$ cat src/rtl/fetch_redirect_unit.sv
// Fetch stage: owns the PC, keeps at most one instruction-memory request in flight, and feeds IF/ID.
// Optional performance counters are enabled with `define FETCH_PERF_CNT_EN.
module fetch_redirect_unit #(
    parameter int unsigned          PC_W     = 9,
    parameter logic [PC_W-1:0]      RESET_PC = '0
) (
    input  logic            clk,
    input  logic            reset,
    input  logic            pc_sel,
    input  logic [31:0]     branch_target,
    input  logic            stall,
    output logic            imem_req,
    output logic [PC_W-1:0] imem_addr,
    input  logic            imem_rvalid,
    input  logic [31:0]     imem_rdata,
    output logic            if_id_valid,
    output logic [PC_W-1:0] if_id_pc,
    output logic [31:0]     if_id_instr,
    output logic [31:0]     perf_fetched,
    output logic [31:0]     perf_dropped
);

    typedef enum logic [1:0] {
        S_IDLE,
        S_REQ,
        S_HOLD
    } state_t;

    localparam logic [PC_W-1:0] PC_INC = PC_W'(4);

    state_t            r_state;
    logic [PC_W-1:0]   r_pc;
    logic              r_drop;
    logic [PC_W-1:0]   r_redirect_pc;
    logic              r_skid_valid;
    logic [PC_W-1:0]   r_skid_pc;
    logic [31:0]       r_skid_instr;
    logic              r_if_id_valid;
    logic [PC_W-1:0]   r_if_id_pc;
    logic [31:0]       r_if_id_instr;

    state_t            w_state_nxt;
    logic [PC_W-1:0]   w_pc_nxt;
    logic              w_drop_nxt;
    logic [PC_W-1:0]   w_redirect_pc_nxt;
    logic              w_skid_valid_nxt;
    logic [PC_W-1:0]   w_skid_pc_nxt;
    logic [31:0]       w_skid_instr_nxt;
    logic              w_if_id_valid_nxt;
    logic [PC_W-1:0]   w_if_id_pc_nxt;
    logic [31:0]       w_if_id_instr_nxt;
    logic              w_fetch_inc;
    logic              w_drop_inc;
    logic [PC_W-1:0]   w_target;

    assign w_target = {branch_target[PC_W-1:2], 2'b00};

    always_ff @(posedge clk) begin
        if (reset) begin
            r_state       <= S_IDLE;
            r_pc          <= RESET_PC;
            r_drop        <= 1'b0;
            r_redirect_pc <= '0;
            r_skid_valid  <= 1'b0;
            r_skid_pc     <= '0;
            r_skid_instr  <= '0;
            r_if_id_valid <= 1'b0;
            r_if_id_pc    <= '0;
            r_if_id_instr <= '0;
        end else begin
            r_state       <= w_state_nxt;
            r_pc          <= w_pc_nxt;
            r_drop        <= w_drop_nxt;
            r_redirect_pc <= w_redirect_pc_nxt;
            r_skid_valid  <= w_skid_valid_nxt;
            r_skid_pc     <= w_skid_pc_nxt;
            r_skid_instr  <= w_skid_instr_nxt;
            r_if_id_valid <= w_if_id_valid_nxt;
            r_if_id_pc    <= w_if_id_pc_nxt;
            r_if_id_instr <= w_if_id_instr_nxt;
        end
    end

    always_comb begin
        w_state_nxt       = r_state;
        w_pc_nxt          = r_pc;
        w_drop_nxt        = r_drop;
        w_redirect_pc_nxt = r_redirect_pc;
        w_skid_valid_nxt  = r_skid_valid;
        w_skid_pc_nxt     = r_skid_pc;
        w_skid_instr_nxt  = r_skid_instr;
        w_if_id_valid_nxt = r_if_id_valid;
        w_if_id_pc_nxt    = r_if_id_pc;
        w_if_id_instr_nxt = r_if_id_instr;
        w_fetch_inc       = 1'b0;
        w_drop_inc        = 1'b0;

        // ID consumes IF/ID whenever it is not stalled; a bubble follows unless a load below overrides it
        if (!stall) begin
            w_if_id_valid_nxt = 1'b0;
        end

        case (r_state)
            S_IDLE: begin
                w_state_nxt = S_REQ;
                if (pc_sel) begin
                    w_pc_nxt = w_target;
                end
            end
            S_REQ: begin
                if (imem_rvalid) begin
                    if (pc_sel || r_drop) begin
                        w_drop_inc = 1'b1;
                        w_drop_nxt = 1'b0;
                        w_pc_nxt   = pc_sel ? w_target : r_redirect_pc;
                    end else if (!stall) begin
                        w_if_id_valid_nxt = 1'b1;
                        w_if_id_pc_nxt    = r_pc;
                        w_if_id_instr_nxt = imem_rdata;
                        w_fetch_inc       = 1'b1;
                        w_pc_nxt          = r_pc + PC_INC;
                    end else begin
                        w_skid_valid_nxt = 1'b1;
                        w_skid_pc_nxt    = r_pc;
                        w_skid_instr_nxt = imem_rdata;
                        w_pc_nxt         = r_pc + PC_INC;
                        w_state_nxt      = S_HOLD;
                    end
                end else if (pc_sel) begin
                    // keep the address stable until the in-flight response retires
                    w_drop_nxt        = 1'b1;
                    w_redirect_pc_nxt = w_target;
                end
            end
            S_HOLD: begin
                if (pc_sel) begin
                    w_pc_nxt    = w_target;
                    w_state_nxt = S_REQ;
                end else if (!stall) begin
                    w_if_id_valid_nxt = r_skid_valid;
                    w_if_id_pc_nxt    = r_skid_pc;
                    w_if_id_instr_nxt = r_skid_instr;
                    w_fetch_inc       = r_skid_valid;
                    w_skid_valid_nxt  = 1'b0;
                    w_state_nxt       = S_REQ;
                end
            end
            default: begin
                w_state_nxt = S_IDLE;
            end
        endcase

        if (pc_sel) begin
            w_if_id_valid_nxt = 1'b0;
            w_skid_valid_nxt  = 1'b0;
        end
    end

    assign imem_req    = (r_state == S_REQ);
    assign imem_addr   = r_pc;
    assign if_id_valid = r_if_id_valid;
    assign if_id_pc    = r_if_id_pc;
    assign if_id_instr = r_if_id_instr;

`ifdef FETCH_PERF_CNT_EN
    logic [31:0] r_perf_fetched;
    logic [31:0] r_perf_dropped;
    logic        w_unused;

    always_ff @(posedge clk) begin
        if (reset) begin
            r_perf_fetched <= '0;
            r_perf_dropped <= '0;
        end else begin
            if (w_fetch_inc && (r_perf_fetched != '1)) begin
                r_perf_fetched <= r_perf_fetched + 32'd1;
            end
            if (w_drop_inc && (r_perf_dropped != '1)) begin
                r_perf_dropped <= r_perf_dropped + 32'd1;
            end
        end
    end

    assign perf_fetched = r_perf_fetched;
    assign perf_dropped = r_perf_dropped;
    assign w_unused     = &{1'b0, branch_target[31:PC_W], branch_target[1:0]};
`else
    logic w_unused;

    assign perf_fetched = '0;
    assign perf_dropped = '0;
    assign w_unused     = &{1'b0, branch_target[31:PC_W], branch_target[1:0], w_fetch_inc, w_drop_inc};
`endif

endmodule

$ cat config.mk
export PLATFORM = ihp-sg13g2
export DESIGN_NAME = fetch_redirect_unit
export DESIGN_NICKNAME = d
export VERILOG_FILES = /design/src/rtl/fetch_redirect_unit.sv
export SDC_FILE = /design/constraint.sdc
export NUM_CORES = 1
export LEC_CHECK = 0
export BUFFER_PORTS_ARGS = -buffer_cell sg13g2_buf_2
export CAP_MARGIN = 15
export CELL_PAD_IN_SITES_DETAIL_PLACEMENT = 1
export CELL_PAD_IN_SITES_GLOBAL_PLACEMENT = 2
export CORE_ASPECT_RATIO = 1.2
export CORE_UTILIZATION = 34
export DETAILED_ROUTE_END_ITERATION = 8
export PLACE_DENSITY_LB_ADDON = 0.1
export SLEW_MARGIN = 10
export SYNTH_ARGS = -nofsm -noshare
export SYNTH_HDL_FRONTEND = slang
export SYNTH_SLANG_ARGS = --single-unit
$ cat constraint.sdc
create_clock -name clk -period 1.61 [get_ports clk]
set_input_delay 0.483 -clock clk [delete_from_list [all_inputs] [get_ports clk]]
set_output_delay 0.483 -clock clk [all_outputs]
set_load 0.05 [all_outputs]
==> reports/qor.txt <==
Status = finished with violations
Failing checks = max-fanout violations
Syn. warnings = 1
GP Congestion = 0.5366
Die width = 196.4 µm
Slowest cell on crit path = nor2b_2
Crit-path cells = nor2b_2 > buf_2
Vias per inst = 5.005
Final hold viol count = 0
Rel. slew slack = 89.11%
Vias in the first global route = 4939
HP Start = r_redirect_pc[0]$_SDFFE_PP0P_
DP Area = 0.01217 mm²
Die H = 228.6 µm
Area of the multi-input gates = 0.004228 mm²
Synthesized area per cell = 16.89 µm²
GR Overflow Total = 0
Fin crit share = 89.77%
First-pass GRT wire length = 33490 µm
Critical Path Source = r_state[0]$_SDFFE_PP0P_
Post-CTS Hold Buffers = 0
Max incr delay on CP = 0.24 ns
Max-fanout violation count = 1
WHS = 0.2820 ns
Core area = 0.03039 mm²
Num rows = 50
DIE AREA = 0.04489 mm²
Commonest non-fill, non-tap cell in the layout = buf_2
RSZ-0062 raised after global routing = false
WS Path Type = flop to output pin
Peak Freq = 0.6919 GHz
Setup ws final = 0.1648 ns
Reg area = 0.005144 mm²
DP HPWL = 17290 µm
Synth cell types = 34
Num ports = 185
Power density cells = 509.5 mW/mm²
Initial antenna violation count = 0
Largest family of logic cells by synthesized area = simple AND/OR/NAND/NOR gates
Compound-Gate Fraction of Synth Area = 8.180%
Initial DRC Count = 180
Post-synthesis mux area share = 7.395%
CP required = 1.13 ns
Worst vdd ir = 6438 µV
Xor and xnor area share after synthesis = 0%
Nets = 926
Total Routing Usage GR = 6.613%
Pins Over Slew Limit = 0
Post-cts resize count = 0
H-tree levels = 4
Delay-heaviest family, CP = simple AND/OR/NAND/NOR gates
Clock transition at path regs = 0.03 ns
Commonest cells after routing, fill and taps aside = buf_2 (109), dfrbpq_1 (105), tiehi (105)
Simple-Gate Fraction of Synth Area = 24.22%
Crit start category = flop
Worst-Margin Slew = 0.2732 ns
Seq cells post-synth = 105
Maximum buffer depth of the clock tree = 2
Drt total wl = 21690 µm
Root buffer cell = buf_8
Largest net degree at the start of global routing = 17
Starting Density = 34.96%
Max cap viols = 0
DP Cell Count = 838
CTS buffer count = 17
Cells after synthesis = 629
LEAKAGE = 1.082 µW
Worst Setup End Kind = output pin
Final non-filler cell total = 862
Min Clock Period, post-route = 1.445 ns
Drt wl/cell = 25.16 µm
Area grow syn2layout = 21.98%
Sequential fraction of the synthesis area = 48.42%
Layout fillers = 2132
CP arrival = 0.96 ns
Predominant post-synthesis flop cell = dfrbpq_1
Buffers plus inverters on the worst setup path = 1
Critical path peak fanout = 8
# Taps = 0
ANT nets after route = 0
Dpl ws = 0.1308 ns
Inserted Diodes = 0
DRT Pass-1 Iters = 4
DRC = 0
Layout Skew = 0.005500 ns
Fin area = 0.01296 mm²
Mapped Area = 0.01062 mm²
Post-CTS Setup Inserts = 0
# setup viols final = 0
Worst R2R Start = r_state[0]$_SDFFE_PP0P_
Setup TNS = 0 ns
Hold Path Class = flop to flop
Vias = 4314
TritonCTS clock tree = built
Skew-Pair Late Insertion Delay = 0.30 ns
Port Buffers = 95
Layout cell share with drive strength beyond 1 = 29.35%
CTS Sinks = 105
## kinds of logic (layout without fill, tap and decap cells)
group	after synthesis	after routing
flip-flops	105	105
other	2	169
multiplexers	41	41
buffers and inverters	124	190
AND/OR/NAND/NOR	269	269
AO/OA/AOI/OAI	88	88
## where the power goes
group / switching, µW / internal, µW
sequential: 38.8 / 3630
clock: 802 / 1500
combinational: 449 / 184
## synth_stat cells (3+ instances only)
library cell | number | area, µm²
nor3_2 | 41 | 669.5
nor3_1 | 10 | 90.72
nand3_1 | 3 | 27.22
buf_1 | 78 | 566.1
nor2_1 | 55 | 399.2
buf_4 | 14 | 203.2
nor2_2 | 41 | 446.3
nand2_1 | 98 | 711.2
dfrbpq_1 | 105 | 5144
and2_1 | 3 | 27.22
buf_2 | 6 | 54.43
mux2_2 | 23 | 459.0
mux2_1 | 18 | 326.6
inv_1 | 10 | 54.43
nor2b_1 | 5 | 45.36
o21ai_1 | 18 | 163.3
buf_8 | 14 | 330.2
a21oi_1 | 54 | 489.9
a22oi_1 | 3 | 32.55
nor2b_2 | 3 | 38.10
a21o_1 | 3 | 38.10
a221oi_1 | 9 | 130.6
## stage by stage
stage / utilization, % / total power (µW)
2_1_floorplan: - / 4220
3_3_place_gp: 40.05 / 4321
3_5_place_dp: 40.05 / 4328
4_1_cts: 42.64 / 6667
5_1_grt: 42.64 / 6822
6_report: 42.64 / 6603
## routing by layer
metal | global-route usage, % | routed length, µm | vias up
Metal5 | 0 | 0 | -
Metal2 | 16.66 | 12070 | 1888
Metal3 | 10.50 | 9361 | 33
Metal1 | - | - | 2393
Metal4 | 0 | 259 | 0
## state kept, by name, summed over array words and instances, names as in the netlist
name and flops:
if_id_instr 32, if_id_pc 9, if_id_valid 1, imem_addr 9
r_drop 1, r_redirect_pc 9, r_skid_instr 32, r_skid_pc 9
r_skid_valid 1, r_state 2
## final cells by class
cell class	instances	share of cell area, %
inverters	10	0.4201
clock buffers	17	5.783
multi-input cells	398	32.62
tie cells	169	9.465
clock inverters	7	0.2940
repair buffers	156	11.72
flip-flops and latches	105	39.69
## worst reg2reg max path, stage delays in order (launching register included)
cell and delay [ns]:
dfrbpq_1 0.23, nor2b_2 0.24, and2_1 0.17, and3_1 0.16
buf_2 0.15, buf_8 0.11, nand2_1 0.07, a21oi_1 0.07
## final timing paths
check	endpoint	slack, ns	cells after the start
worst min-delay path	r_redirect_pc[0]$_SDFFE_PP0P_	0.28	1
worst max register to register	r_skid_instr[28]$_SDFFE_PP0P_	0.29	7
worst min register to register	r_redirect_pc[0]$_SDFFE_PP0P_	0.28	1
worst max-delay path	imem_req	0.16	2
Note: power is estimated with default switching activity, not from simulation.
